===== config.mk =====
export PLATFORM = ihp-sg13g2
export DESIGN_NAME = math_sub_96
export DESIGN_NICKNAME = d
export VERILOG_FILES = /design/src/rtl/math_sub_96.sv
export SDC_FILE = /design/constraint.sdc
export NUM_CORES = 1
export LEC_CHECK = 0
export ABC_AREA = 1
export BUFFER_PORTS_ARGS = -buffer_cell sg13g2_buf_2
export CORE_UTILIZATION = 30
export DETAILED_ROUTE_END_ITERATION = 16
export GPL_TIMING_DRIVEN = 0
export PLACE_DENSITY = 0.57
export REMOVE_ABC_BUFFERS = 1
export SLEW_MARGIN = 40
export SYNTH_ARGS = -nofsm -noshare
export SYNTH_HDL_FRONTEND = slang
export SYNTH_SLANG_ARGS = --single-unit
export TNS_END_PERCENT = 50

===== constraint.sdc =====
create_clock -name clk -period 4.1 [get_ports clk]
set_input_delay 0.41 -clock clk [delete_from_list [all_inputs] [get_ports clk]]
set_output_delay 0.41 -clock clk [all_outputs]
set_load 0.02 [all_outputs]

===== src/rtl/math_sub_96.sv =====
// -----------------------------------------------------------------------------
// math_sub_96
//   Pipelined 96-bit unsigned subtractor with a 97-bit two's-complement result:
//   dout = {1'b0,dina} - {1'b0,dinb}. dout[96] set means dina < dinb.
//   The subtraction is split into two 48-bit slices. The carry out of the low
//   slice is registered and consumed by the high slice one stage later. Fixed
//   3-cycle latency with a valid qualifier that travels alongside the data.
//
//   Optional build macro: MATH_SUB_96_SAT_EN
//     When defined, a negative result is clamped at the output register:
//     dout[95:0] is forced to 0 and dout[96]=1 remains as the underflow flag.
//
// Parameters
//   LATENCY    : pipeline depth, fixed at 3 (any other value fails elaboration)
//
// Ports
//   clk        : system clock, rising edge
//   rst        : synchronous active-high reset
//   din_valid  : dina/dinb qualify this cycle
//   dina       : 96-bit unsigned minuend
//   dinb       : 96-bit unsigned subtrahend
//   dout_valid : dout qualifies this cycle
//   dout       : 97-bit two's-complement difference
// -----------------------------------------------------------------------------
module math_sub_96 #(
  parameter int LATENCY = 3
) (
  input  logic        clk,
  input  logic        rst,
  input  logic        din_valid,
  input  logic [95:0] dina,
  input  logic [95:0] dinb,
  output logic        dout_valid,
  output logic [96:0] dout
);

  if (LATENCY != 3) begin : g_latency_check
    $error("math_sub_96: LATENCY is fixed at 3");
  end

`ifdef MATH_SUB_96_SAT_EN
  // Unsigned floor at zero; the sign bit is kept as an underflow flag.
  function automatic logic [96:0] clamp_underflow(input logic [96:0] d);
    if (d[96]) return {1'b1, 96'd0};
    return d;
  endfunction
`endif

  logic [95:0] a_p0;
  logic [95:0] b_p0;
  logic        vld_p0;

  logic [48:0] lo_sum;
  logic [47:0] lo_p1;
  logic        c_lo_p1;
  logic [47:0] a_hi_p1;
  logic [47:0] b_hi_p1;
  logic        vld_p1;

  logic [48:0] hi_sum;
  logic [96:0] raw_diff;
  logic [96:0] res_diff;
  logic [96:0] dout_p2;
  logic        vld_p2;
  logic        live_p2;

  // ---- Stage 1: input capture ----
  always_ff @(posedge clk) begin
    a_p0 <= dina;
    b_p0 <= dinb;
    if (rst) vld_p0 <= 1'b0;
    else     vld_p0 <= din_valid;
  end

  // ---- Stage 2: low slice, a + ~b + 1 ----
  assign lo_sum = {1'b0, a_p0[47:0]} + {1'b0, ~b_p0[47:0]} + 49'd1;

  always_ff @(posedge clk) begin
    lo_p1   <= lo_sum[47:0];
    c_lo_p1 <= lo_sum[48];
    a_hi_p1 <= a_p0[95:48];
    b_hi_p1 <= b_p0[95:48];
    if (rst) vld_p1 <= 1'b0;
    else     vld_p1 <= vld_p0;
  end

  // ---- Stage 3: high slice with registered carry-in ----
  // No carry out of the high slice means a borrow, i.e. a negative result.
  assign hi_sum   = {1'b0, a_hi_p1} + {1'b0, ~b_hi_p1} + {48'd0, c_lo_p1};
  assign raw_diff = {~hi_sum[48], hi_sum[47:0], lo_p1};

`ifdef MATH_SUB_96_SAT_EN
  assign res_diff = clamp_underflow(raw_diff);
`else
  assign res_diff = raw_diff;
`endif

  // dout is held at zero after reset until the first valid result arrives, so
  // garbage flowing through the unreset data stages never becomes visible.
  // Once a valid result has been seen the data path updates every cycle.
  always_ff @(posedge clk) begin
    if (rst) begin
      vld_p2  <= 1'b0;
      live_p2 <= 1'b0;
      dout_p2 <= '0;
    end else begin
      vld_p2 <= vld_p1;
      if (vld_p1) live_p2 <= 1'b1;
      if (vld_p1 || live_p2) dout_p2 <= res_diff;
    end
  end

  assign dout_valid = vld_p2;
  assign dout       = dout_p2;

endmodule


* Word level (Yosys, flattened, before mapping)
Index checks and enable logic that the tools add are counted.
** Word-level totals
- Register bits :: 438
- Bits of input ports :: 195
- Output and inout bits :: 98
- Logic and storage cells :: 19
** Operators by class
- Add/sub/neg operators :: 4
- Bitwise logic cells :: 3
- Reduce and logical (&&, ||, !) cells :: 1
** Operator list (number)
- $add 48x48->49 :: 2
- $not 48->48 :: 2
- $add 49x1->49 :: 1
- $add 49x1->49 const B :: 1
- $logic_or 1x1->1 :: 1
- $not 1->1 :: 1

* Logic depth before layout (Yosys ltp)
Gate-level depths: netlist (run 1).
- Depth in word-level cells :: 4
- Gate-level depth with buffers :: 39
- Gate-level depth less buffers :: 39

* Least setup slack after synthesis (run 1)
Ideal clock, no wire load.
- Path type :: flip-flop to flip-flop
- From :: reg a_p0[1]
- To :: reg lo_p1[40]
- Setup time :: 0.125 ns
- Data arrival time :: 2.185 ns
- Required time :: 3.975 ns
- Path slack :: 1.790 ns
- Cell stages (with the launch flop) :: 34
- Path buffers :: 0
- Clock period less this slack :: 2.310 ns
- Path through :: dfrbpq_1 -> xor2_1 -> nor2_2 -> a21oi_2 -> nand2_2 -> nand3_1 -> nand2_2 -> nand3_1 -> nand2_2 -> nand3_1 -> o21ai_1 -> nand3_1 -> nand2_2 -> nand2_1 -> nand2b_2 -> nand2_2 -> nand2_2 -> nand3_1 -> nand2_2 -> nand2_2 -> nand2_2 -> nand3_1 -> nand2_2 -> nand2_1 -> nand2b_2 -> nand3_1 -> nand2_2 -> nand2_2 -> nand2_2 -> nand2_2 -> nand2_2 -> nand2_1 -> nand2_2 -> xnor2_1
** Between the ends
- Longest elaborated chain between the ends :: 2
** RTL lines
- from (decl) :: line 49 : logic [95:0] a_p0;
- from (signal assigned) :: line 69 : a_p0 <= dina;
- $add 48x48->49 :: line 76 : assign lo_sum = {1'b0, a_p0[47:0]} + {1'b0, ~b_p0[47:0]} + 49'd1;
- $add 49x1->49 :: line 76
- via lo_sum[40] :: line 53 : logic [48:0] lo_sum;
- to (signal assigned) :: line 79 : lo_p1 <= lo_sum[47:0];
- to (decl) :: line 54 : logic [47:0] lo_p1;
The timed path passes the listed nets, and every way through them passes these cells.
A chain may end at the register's enable or synchronous reset.

* Final worst setup path (run 1)
- From :: reg b_hi_p1[1]
- To :: reg dout_p2[94], in the netlist dout[94]
** Between the ends
- Longest elaborated chain between the ends :: 3
** RTL lines
- from (decl) :: line 57 : logic [47:0] b_hi_p1;
- from (signal assigned) :: line 82 : b_hi_p1 <= b_p0[95:48];
- $not 48->48 :: line 89 : assign hi_sum = {1'b0, a_hi_p1} + {1'b0, ~b_hi_p1} + {48'd0, c_lo_p1};
- $add 48x48->49 :: line 89
- $add 49x1->49 :: line 89
- to (signal assigned) :: line 109 : if (vld_p1 || live_p2) dout_p2 <= res_diff;
- to (decl) :: line 63 : logic [96:0] dout_p2;
Every way passes these cells.

==> run_results.csv, run 1 <==
group,metric,value,unit
global_routing,grt_max_degree,9,
clocking,htreeDepth,3,
floorplan,core_area,0.1088,mm²
pwr,pwr-share-clk,0.338,
pwr,internal_power,0.008655,W
drt,ant_nets,0,
sta,rsz0062_at_grt,"no",
clocking,cts-resized-gates,0,
drt,routed-wl-metal4,781,µm
drt,vias,12390,
synth,synth_seq_cells,438,
finish,nets,2821,
synth,syn_inst,1812,
clocking,clk_path_buf_depth,3,
clocking,clkTransAtPathRegs,0.03,ns
clocking,ctsHoldBuffers,0,
clocking,cts.sinks,438,
job,cap_violations,0,
setup_path,critPathLaunch,"b_hi_p1[1]$_DFF_P_",
setup_path,slowest_delay,0.19,ns
synth,netlist_area,0.03290,mm²
setup_path,critical_path.max_fanout,3,
sta,fin_crit_sh,0.6985,
synth,netlist_top_cells_count,"dfrbpq_1, inv_1, nor2_1",
finish,antenna_cells,0,
sta,hold_slack,0.1858,ns
finish,drive_above_1_share,0.1866,
floorplan,dieArea,0.1341,mm²
global_routing,grt_util_all_layers,0.05949,
placed_design,dp.final_hpwl,49810,µm
clocking,cts_tree,"done",
setup_path,r2r-start,"b_hi_p1[1]$_DFF_P_",
setup_path,cp_slowest_cell,"dfrbpq_1",
setup_path,critPathLaunchType,"flop",
clocking,numCtsBuffers,64,
synth,ys_seq_area_frac,0.6522,
placed_design,preCtsSetupSlack,1.139,ns
setup_path,cp-end-kind,"flop",
sta,fmax,349.2,MHz
sta,slew_headroom,0.8969,
drt,wl_per_cell,23.21,µm
drt,wl,60950,µm
synth,yosysTopAreaCellShare,0.6522,
pwr,ir_worst_vdd,5.428,mV
synth,yosys.area.top_type,"dfrbpq_1",
worst_hold_path,hold_class,"reg -> reg",
drt,wl_metal3,28260,µm
synth,synth_most_common_cell,"dfrbpq_1",
pwr,p_leak,4406,nW
global_routing,grt_overflow,0,
pwr,p_per_area,249.6,mW/mm²
floorplan,start_util,0.3025,
global_routing,first_global_vias,13410,
floorplan,io-pin-count,293,
setup_path,worst_ep_arrival_time,3.03,ns
placed_design,portBuffers,292,
clocking,clk_latency,0.29,ns
outcome,outcome,"completed",
pwr,p_sw_frac,0.1702,
synth,yosys.cell_types.count,27,
setup_path,path_common_cell,"nand2_2",
sta,max_slew.worst_pin.slew,0.2586,ns
sta,finalMaxSlewViolations,0,
setup_path,required,4.26,ns
synth,synthTopCellsByArea,"dfrbpq_1, inv_1, nor2_1",
global_routing,antenna_found_initial,0,
placed_design,dpl-instance-area,0.03886,mm²
floorplan,n_tap_cell,0,
finish,layout.cells.non_filler,2626,
floorplan,rows,87,
sta,finClkSkew,0.008498,ns
sta,hold_violations,0,
finish,area.growth.synth_to_final,27.10,%
drt,drt-metal2-wl,31900,µm
pwr,power_frac_comb,0.074,
synth,avgSynthCellArea,18.16,µm²
pwr,power_frac_seq,0.588,
drt,drtIter0Drc,411,
sta,period_needed,2.864,ns
pwr,power.switching,0.001776,W
drt,drt_first_pass_iters,4,
placed_design,routabilityCongestion,0.5431,
placed_design,dp_cells,2560,
synth,synth_flop_cell,"dfrbpq_1",
floorplan,die_w,366.2,µm
clocking,cts_root_buffer,"buf_16",
global_routing,grt_first_pass_wirelength,92560,µm
sta,setup-violations-final,0,
setup_path,critPathKind,"reg -> reg",
drt,via_per_inst,4.719,
worst_hold_path,hold_start,"a_p0[60]$_DFF_P_",
synth,synth_warnings,1,
sta,fin_ws,1.236,ns
clocking,cts_setup_buffers,0,
drt,drc_errors,0,
sta,drv_fanout,0,
floorplan,die_h,366.2,µm
finish,final_area,0.04181,mm²
[sequential cells by signal, indices dropped and copies added (netlist names)]
| name | flops |
|---|---|
| a_hi_p1 | 48 |
| a_p0 | 96 |
| b_hi_p1 | 48 |
| b_p0 | 96 |
| c_lo_p1 | 1 |
| dout | 97 |
| dout_valid | 1 |
| live_p2 | 1 |
| lo_p1 | 48 |
| vld_p0 | 1 |
| vld_p1 | 1 |
[metrics by stage]
| step | total power, W | TNS (ns) | utilization |
|---|---|---|---|
| after global routing | 0.01081 | 0 | 0.3844 |
| after CTS | 0.01054 | 0 | 0.3844 |
| after floorplan | 0.006662 | 0 | - |
| after global placement | 0.006945 | -127.17 | 0.3539 |
| final | 0.01044 | 0 | 0.3844 |
| after detailed placement | 0.006964 | 0 | 0.3573 |
[layout make-up]
cell class	count	area (µm²)
clock buffer	65	2948
clock inverter	1	7.258
fill	6824	66950
inverter	325	1822
multi-input combinational	1017	9388
sequential	438	21460
tie	438	3179
timing repair buffer	342	3012
[cell families (layout without fill, tap and decap cells)]
kind of cell              Yosys count  count (layout)  share of synthesized area
xor gates and xnor gates           95              95                    0.04192
other                               1             438                  0.0002206
DFF                               438             438                     0.6522
AOI/OAI and AO/OA                 293             293                    0.08484
buffers and inverters             356             733                    0.06221
and+or+nand+nor                   629             629                     0.1586
[power by group through the flow]
| stage | sequential, W | combinational [W] | clock (W) |
|---|---|---|---|
| after floorplan | 0.00620 | 0.000459 | 0 |
| after global placement | 0.00617 | 0.000771 | 0 |
| after detailed placement | 0.00618 | 0.000787 | 0 |
| after CTS | 0.00614 | 0.000789 | 0.00361 |
| after global routing | 0.00616 | 0.000884 | 0.00377 |
| final | 0.00613 | 0.000775 | 0.00353 |
[layout by cell type, fill, tap and decap left out]
| master | instances |
|---|---|
| inv_2 | 12 |
| a221oi_1 | 7 |
| a22oi_1 | 40 |
| nand4_1 | 1 |
| xor2_1 | 20 |
| nor4_1 | 4 |
| nand2_2 | 98 |
| nand2b_1 | 33 |
| nand3_1 | 26 |
| nor2b_1 | 35 |
| buf_1 | 50 |
| dfrbpq_1 | 438 |
| a21oi_2 | 1 |
| buf_2 | 292 |
| inv_1 | 308 |
| tiehi | 438 |
| buf_16 | 65 |
| nand2b_2 | 4 |
| nor2_2 | 9 |
| o21ai_1 | 74 |
| nor2_1 | 210 |
| nor2b_2 | 3 |
| a21o_1 | 5 |
| and2_1 | 11 |
| nand2_1 | 190 |
| xnor2_1 | 75 |
| inv_4 | 6 |
| nor3_1 | 5 |
| a21oi_1 | 166 |
[critical path, delay by kind of cell (launching register included)]
kind	cells	cell delay, ns
AOI/OAI and AO/OA	2	0.28
and+or+nand+nor	30	2.05
xor gates and xnor gates	2	0.23
DFF	1	0.19
[routing by layer]
layer / track usage / part of all wire / vias up
Metal3: 0.1027 / 0.46 / 104
Metal2: 0.1380 / 0.52 / 5123
Metal4: 0 / 0.013 / 0
Metal1: - / - / 7164
Metal5: 0 / 0 / -
[path summary, 6_finish.rpt]
check | slack, ns | endpoint | cells after the start
setup reg to reg | 1.24 | dout[94]$_SDFFE_PP0P_ | 34
hold / removal | 0.19 | a_hi_p1[12]$_DFF_P_ | 0
hold reg to reg | 0.19 | a_hi_p1[12]$_DFF_P_ | 0
setup / recovery | 1.24 | dout[94]$_SDFFE_PP0P_ | 34
(Power assumes the default switching activity.)
==> inputs of run 2 (changes only) <==
Settings changed: ABC_AREA 1 to 0, PLACE_DENSITY 0.57 to 0.59.
Clock period 4.1 ns to 2.4 ns, I/O delays scaled along.
==> run 2 against run 1 <==
  * The run now ends with setup timing unresolved
  * Synthesized area shrank 0.72%
  * Power is 74% higher
  * Register-to-register slack worse by 1.4 ns
  * Cell count grew 4.1%
  * Global-route usage is 0.58 points higher
  * Combinational power rose by 110%
  * Fmax grew 12%
  * Sequential power increased by 71%
  * Clock power grew 71%
  * Utilization is 4.1 points higher
  * Hold slack worse by 0.12 ns
  * Critical path type unchanged
  * Largest cell class unchanged
==> run_results.csv, run 2 <==
group,metric,value,unit
outcome,outcome,"finished with violations",
outcome,violations,"setup timing",
clocking,clk_latency,0.30,ns
setup_path,crit_chain,"nor2_2, o21ai_1, a221oi_1, buf_2, nand3b_1, nand3_1, buf_8, a21o_1, a221oi_1, buf_2, o21ai_1, buf_8, a221oi_1, buf_2, a21oi_2, a21oi_2, o21ai_1, a22oi_1, xnor2_1, nand2_1, a21oi_2",
clocking,cts_tree,"done",
pwr,p_per_area,398.7,mW/mm²
finish,regArea,0.02147,mm²
setup_path,r2r_slack,-0.15,ns
finish,multi_input_area,0.01062,mm²
sta,hold_violations,0,
finish,nets,2929,
sta,period_needed,2.553,ns
floorplan,die_h,365.0,µm
floorplan,die_w,365.0,µm
floorplan,dieArea,0.1332,mm²
sta,rsz0062_at_grt,"yes",
synth,yosysTopAreaCellShare,0.6569,
drt,drt_first_pass_iters,4,
sta,fin_crit_sh,1.064,
synth,yosys.area.top_type,"dfrbpq_1",
pwr,power.switching,0.003110,W
pwr,p_leak,4174,nW
finish,largest_register_ffs,97,
drt,via_per_inst,4.936,
global_routing,first_global_vias,13960,
setup_path,critical_path.max_fanout,3,
synth,avgSynthCellArea,19.68,µm²
synth,synth_warnings,1,
drt,wl_per_cell,24.77,µm
drt,vias,13490,
setup_path,required,2.56,ns
pwr,internal_power,0.01504,W
finish,fill_cells,6280,
pwr,ir_worst_vdd,7.502,mV
sta,setup-violations-final,20,
sta,fin_ws,-0.1535,ns
clocking,htreeDepth,3,
synth,netlist_area,0.03266,mm²
sta,finalMaxSlewViolations,0,
floorplan,n_tap_cell,0,
global_routing,grt_first_pass_wirelength,100300,µm
sta,fmax,391.6,MHz
floorplan,core_area,0.1070,mm²
setup_path,slowest_delay,0.19,ns
finish,area.growth.synth_to_final,39.36,%
finish,final_area,0.04552,mm²
floorplan,io-pin-count,293,
clocking,clk_path_buf_depth,3,
sta,drv_fanout,0,
finish,drive_above_1_share,0.1562,
synth,syn_inst,1660,
pwr,power_frac_comb,0.088,
drt,ant_nets,0,
setup_path,worst_ep_arrival_time,2.72,ns
synth,ys_seq_area_frac,0.6569,
finish,post-route-util,0.4252,
global_routing,grt_overflow,0,
finish,antenna_cells,0,
global_routing,grt_max_degree,9,
floorplan,rows,86,
synth,synth_seq_cells,438,
placed_design,dp.final_hpwl,51840,µm
sta,slew_headroom,0.8588,
setup_path,critPathLaunchType,"flop",
setup_path,cp_slowest_cell,"dfrbpq_2",
synth,synthTopCellsByArea,"dfrbpq_1, nand2_1, xnor2_1",
synth,synth_flop_cell,"dfrbpq_1",
finish,mostFrequentLayoutCells,"tiehi, dfrbpq_1, buf_2",
synth,synth_most_common_cell,"dfrbpq_1",
global_routing,antenna_found_initial,3,
pwr,pwr-share-clk,0.333,
clocking,cts.sinks,438,
placed_design,routabilityCongestion,0.5446,
drt,wl,67730,µm
setup_path,r2r_cells,21,
clocking,numCtsBuffers,64,
clocking,clkTransAtPathRegs,0.03,ns
setup_path,cp-end-kind,"flop",
worst_hold_path,min_path_cells,1,
global_routing,grt_util_all_layers,0.06533,
placed_design,dpl-instance-area,0.03851,mm²
placed_design,portBuffers,292,
drt,drtIter0Drc,548,
drt,drc_errors,0,
floorplan,start_util,0.3051,
clocking,cts_root_buffer,"buf_16",
worst_hold_path,hold_class,"in -> reg",
finish,mostFrequentLayoutCell,"tiehi",
pwr,power_frac_seq,0.580,
pwr,p_sw_frac,0.1713,
job,cap_violations,0,
sta,max_slew.worst_pin.slew,0.3541,ns
synth,netlist_top_cells_count,"dfrbpq_1, nand2_1, nor2_1",
setup_path,critPathKind,"reg -> reg",
sta,finClkSkew,0.009205,ns
synth,yosys.cell_types.count,30,
[run 2: power groups by stage]
| stage | combinational (W) | sequential, W | clock (W) |
|---|---|---|---|
| 6_report | 0.00159 | 0.0105 | 0.00604 |
| 5_1_grt | 0.00177 | 0.0106 | 0.00643 |
| 4_1_cts | 0.00156 | 0.0105 | 0.00616 |
| 3_5_place_dp | 0.00129 | 0.0106 | 0 |
| 3_3_place_gp | 0.00127 | 0.0106 | 0 |
| 2_1_floorplan | 0.000751 | 0.0106 | 0 |
[run 2: area by class of cell]
type,count,share of cell area
clock buffer,65,0.06477
sequential,438,0.4716
clock inverter,1,0.0001594
timing repair buffer,618,0.1515
tie,438,0.06984
multi-input combinational,1101,0.2332
inverter,73,0.008889
[run 2: cells by family (layout without fill, tap and decap cells)]
logic type      after synthesis  in the layout  share of synthesized area
other cells                   1            438                  0.0002222
simple gates                653            653                     0.1628
compound gates              290            290                    0.08704
flops                       438            438                     0.6569
buf+inv                     120            757                    0.02283
xor+xnor                    158            158                    0.07021
[run 2: stage by stage]
| stage | hold WS [ns] | setup slack (ns) | setup TNS (ns) | cells | power (W) |
|---|---|---|---|---|---|
| after floorplan | 0.1836 | -0.1877 | -4.159 | 2050 | 0.01136 |
| after global placement | 0.1843 | -2.453 | -211.13 | 2342 | 0.01184 |
| after detailed placement | 0.1842 | -0.9041 | -12.75 | 2394 | 0.01188 |
| after CTS | 0.0003809 | -0.1564 | -0.8917 | 2714 | 0.01825 |
| after global routing | 0.001165 | -0.4006 | -6.993 | 2734 | 0.01876 |
| final | 0.06084 | -0.1535 | -1.566 | 2734 | 0.01815 |
[run 2: critical path: cells and delay by family, from the launching register on]
kind	cells	cell delay, ns
buffers and inverters	5	0.57
AND/OR/NAND/NOR	4	0.38
XOR/XNOR	1	0.12
flip-flops	1	0.19
AO/OA/AOI/OAI	11	1.15
[run 2: repair_timing]
action                                  CTS  global route
endpoints found under the hold margin   180            11
pin swaps                                53            53
hold buffers                            180            11
endpoints found under the setup margin   34            35
resized for setup                        32            26
setup buffers                            77            20
[run 2: final timing paths]
check	from	to
min reg2reg	b_p0[78]$_DFF_P_	b_hi_p1[30]$_DFF_P_
max	c_lo_p1$_DFF_P_	dout[94]$_SDFFE_PP0P_
max reg2reg	c_lo_p1$_DFF_P_	dout[94]$_SDFFE_PP0P_
min	dina[53]	a_p0[53]$_DFF_P_
[run 2: metal layers]
layer | track usage | wire [µm]
Metal5 | 0 | 58
Metal4 | 0.002939 | 1593
Metal3 | 0.1057 | 29490
Metal2 | 0.1574 | 36590
==> inputs of run 3 (changes only) <==
Settings changed: CORE_UTILIZATION 30 to 50, PLACE_DENSITY 0.59 to 0.86.
==> run 3 against run 2 <==
  * The flow still finishes with violations (setup timing)
  * Combinational power increased by 7%
  * Non-clock buffer count increased by 37
  * Sequential power about the same
  * Wire length increased by 16%
  * Largest cell class unchanged
==> run_results.csv, run 3 (synthesis results as in run 2) <==
group,metric,value,unit
setup_path,required,2.62,ns
clocking,clkTransAtPathRegs,0.03,ns
pwr,power.switching,0.003190,W
drt,vias,15490,
drt,drtIter0Drc,1331,
pwr,pwr-share-clk,0.318,
placed_design,preCtsSetupSlack,-0.7220,ns
setup_path,critPathLaunch,"c_lo_p1$_DFF_P_",
global_routing,grt_first_pass_wirelength,112600,µm
worst_hold_path,hold_class,"in -> reg",
global_routing,use_metal3,0.1353,
sta,setup-violations-final,22,
clocking,htreeDepth,3,
pwr,p_sw_frac,0.1777,
pwr,internal_power,0.01476,W
pwr,power_frac_comb,0.095,
pwr,ir_worst_vdd,8.407,mV
global_routing,grt_overflow,0,
sta,finClkSkew,0.01383,ns
placed_design,dp.final_hpwl,47990,µm
floorplan,dieArea,0.08444,mm²
finish,nets,2966,
setup_path,r2r-start,"c_lo_p1$_DFF_P_",
job,cap_violations,0,
finish,fill_cells,2542,
finish,mostFrequentLayoutCells,"tiehi, dfrbpq_1, buf_2",
clocking,numCtsBuffers,64,
sta,tns,-3.941,ns
floorplan,n_tap_cell,0,
drt,wl_per_cell,28.27,µm
pwr,power_frac_seq,0.587,
setup_path,r2r_slack,-0.41,ns
worst_hold_path,hold_path_end,"vld_p0$_SDFF_PP0_",
finish,antenna_cells,0,
pwr,p_per_area,393.1,mW/mm²
clocking,cts.sinks,438,
clocking,clk_latency,0.35,ns
finish,mostFrequentLayoutCell,"tiehi",
sta,rsz0062_at_grt,"yes",
placed_design,routabilityCongestion,0.5346,
finish,final_area,0.04567,mm²
setup_path,cp_slowest_cell,"a21o_1",
setup_path,critPathKind,"reg -> reg",
global_routing,grt_max_degree,9,
floorplan,die_w,290.6,µm
pwr,p_leak,1588,nW
setup_path,crit_family,"compound AO/OA/AOI/OAI gates",
placed_design,dpl-instance-area,0.03851,mm²
placed_design,portBuffers,292,
setup_path,path_common_cell,"buf_2",
drt,via_per_inst,5.589,
sta,hold_violations,0,
clocking,cts_tree,"done",
setup_path,critical_path.max_fanout,3,
sta,drv_fanout,0,
pwr,p_total,0.01795,W
clocking,cts_root_buffer,"buf_8",
sta,finalMaxSlewViolations,0,
sta,max_slew.worst_pin.slew,0.3084,ns
global_routing,first_global_vias,14930,
setup_path,worst-path-buf-inv,6,
sta,period_needed,2.807,ns
floorplan,rows,67,
worst_hold_path,hold_start,"din_valid",
finish,post-route-util,0.7075,
worst_hold_path,min_path_cells,2,
setup_path,worst_ep_arrival_time,3.02,ns
setup_path,critPathLaunchType,"flop",
global_routing,busiest_layer,"Metal2",
outcome,outcome,"finished with violations",
setup_path,r2r_end,"dout[94]$_SDFFE_PP0P_",
sta,fin_ws,-0.4066,ns
drt,ant_nets,0,
global_routing,gr-usage-metal2,0.3298,
setup_path,slowest_delay,0.19,ns
floorplan,core_area,0.06455,mm²
global_routing,grt_util_all_layers,0.1158,
setup_path,crit_cells,22,
setup_path,crit_chain,"nor2_2, o21ai_1, buf_1, a221oi_1, buf_2, nand3b_1, nand3_1, a21o_1, a221oi_1, buf_2, o21ai_1, buf_2, buf_1, a221oi_1, buf_2, a21oi_2, a21oi_2, o21ai_1, a22oi_1, xnor2_1, nand2_1, a21oi_2",
setup_path,cp-end-kind,"flop",
drt,wl,78330,µm
floorplan,io-pin-count,293,
sta,fmax,356.3,MHz
drt,drt_first_pass_iters,5,
sta,slew_headroom,0.8770,
finish,drive_above_1_share,0.1653,
finish,area.growth.synth_to_final,39.81,%
global_routing,antenna_found_initial,0,
outcome,violations,"setup timing",
global_routing,use_metal4,0.02155,
floorplan,start_util,0.5060,
drt,drc_errors,0,
floorplan,die_h,290.6,µm
sta,fin_crit_sh,1.169,
setup_path,r2r_cells,22,
clocking,clk_path_buf_depth,3,
finish,largest_register_ffs,97,
-- run 3: how the worst max path moves through the flow --
stage / to / slack (ns)
CTS: dout[94]$_SDFFE_PP0P_ / -0.21
detailed placement: dout[94]$_SDFFE_PP0P_ / -0.72
global route: dout[94]$_SDFFE_PP0P_ / -0.63
finish: dout[94]$_SDFFE_PP0P_ / -0.41
floorplan: dout[59]$_SDFFE_PP0P_ / -0.19
global placement: dout[59]$_SDFFE_PP0P_ / -1.88
-- run 3: metrics by stage --
step / std cells / hold slack, ns
final: 2771 / 0.04898
after global routing: 2771 / 0.001899
after CTS: 2752 / 0.01543
after detailed placement: 2393 / 0.1842
after global placement: 2342 / 0.1840
after floorplan: 2050 / 0.1836
-- run 3: area by class of cell --
cell class / instances / area [µm²] / area share
repair buffers: 655 / 7140 / 0.1563
tie cells: 438 / 3179 / 0.06961
clock inverters: 1 / 7.258 / 0.0001589
multi-input cells: 1101 / 10700 / 0.2344
inverters: 73 / 401.0 / 0.008781
flip-flops and latches: 438 / 21480 / 0.4704
clock buffers: 65 / 2752 / 0.06027
-- run 3: what timing repair did --
item | 4_1_cts | 5_1_grt
pin swaps | 54 | 62
cloned | 0 | 0
gates resized for setup | 32 | 59
hold buffers | 192 | 0
setup buffers | 102 | 52
endpoints found under the setup margin | 25 | 43
hold endpoints to repair | 192 | 0
-- run 3: power groups by stage --
| stage | Sequential (W) | Combinational, W | Clock [W] |
|---|---|---|---|
| final | 0.0105 | 0.00170 | 0.00571 |
| after detailed placement | 0.0106 | 0.00126 | 0 |
| after global placement | 0.0106 | 0.00121 | 0 |
| after global routing | 0.0106 | 0.00184 | 0.00603 |
| after floorplan | 0.0106 | 0.000751 | 0 |
| after CTS | 0.0105 | 0.00155 | 0.00570 |
-- run 3: per-layer routing --
| layer | wire length [µm] | vias to the layer above |
|---|---|---|
| Metal3 | 25730 | 781 |
| Metal2 | 45080 | 7093 |
| Metal1 | - | 7606 |
| Metal5 | 27 | - |
| Metal4 | 7499 | 8 |
-- run 3: worst reg2reg max path: cells and delay by family (launching register included) --
family	cells	stage delay, ns
AO/OA/AOI/OAI	11	1.31
buffers and inverters	6	0.64
AND/OR/NAND/NOR	4	0.40
flip-flops	1	0.18
XOR/XNOR	1	0.14
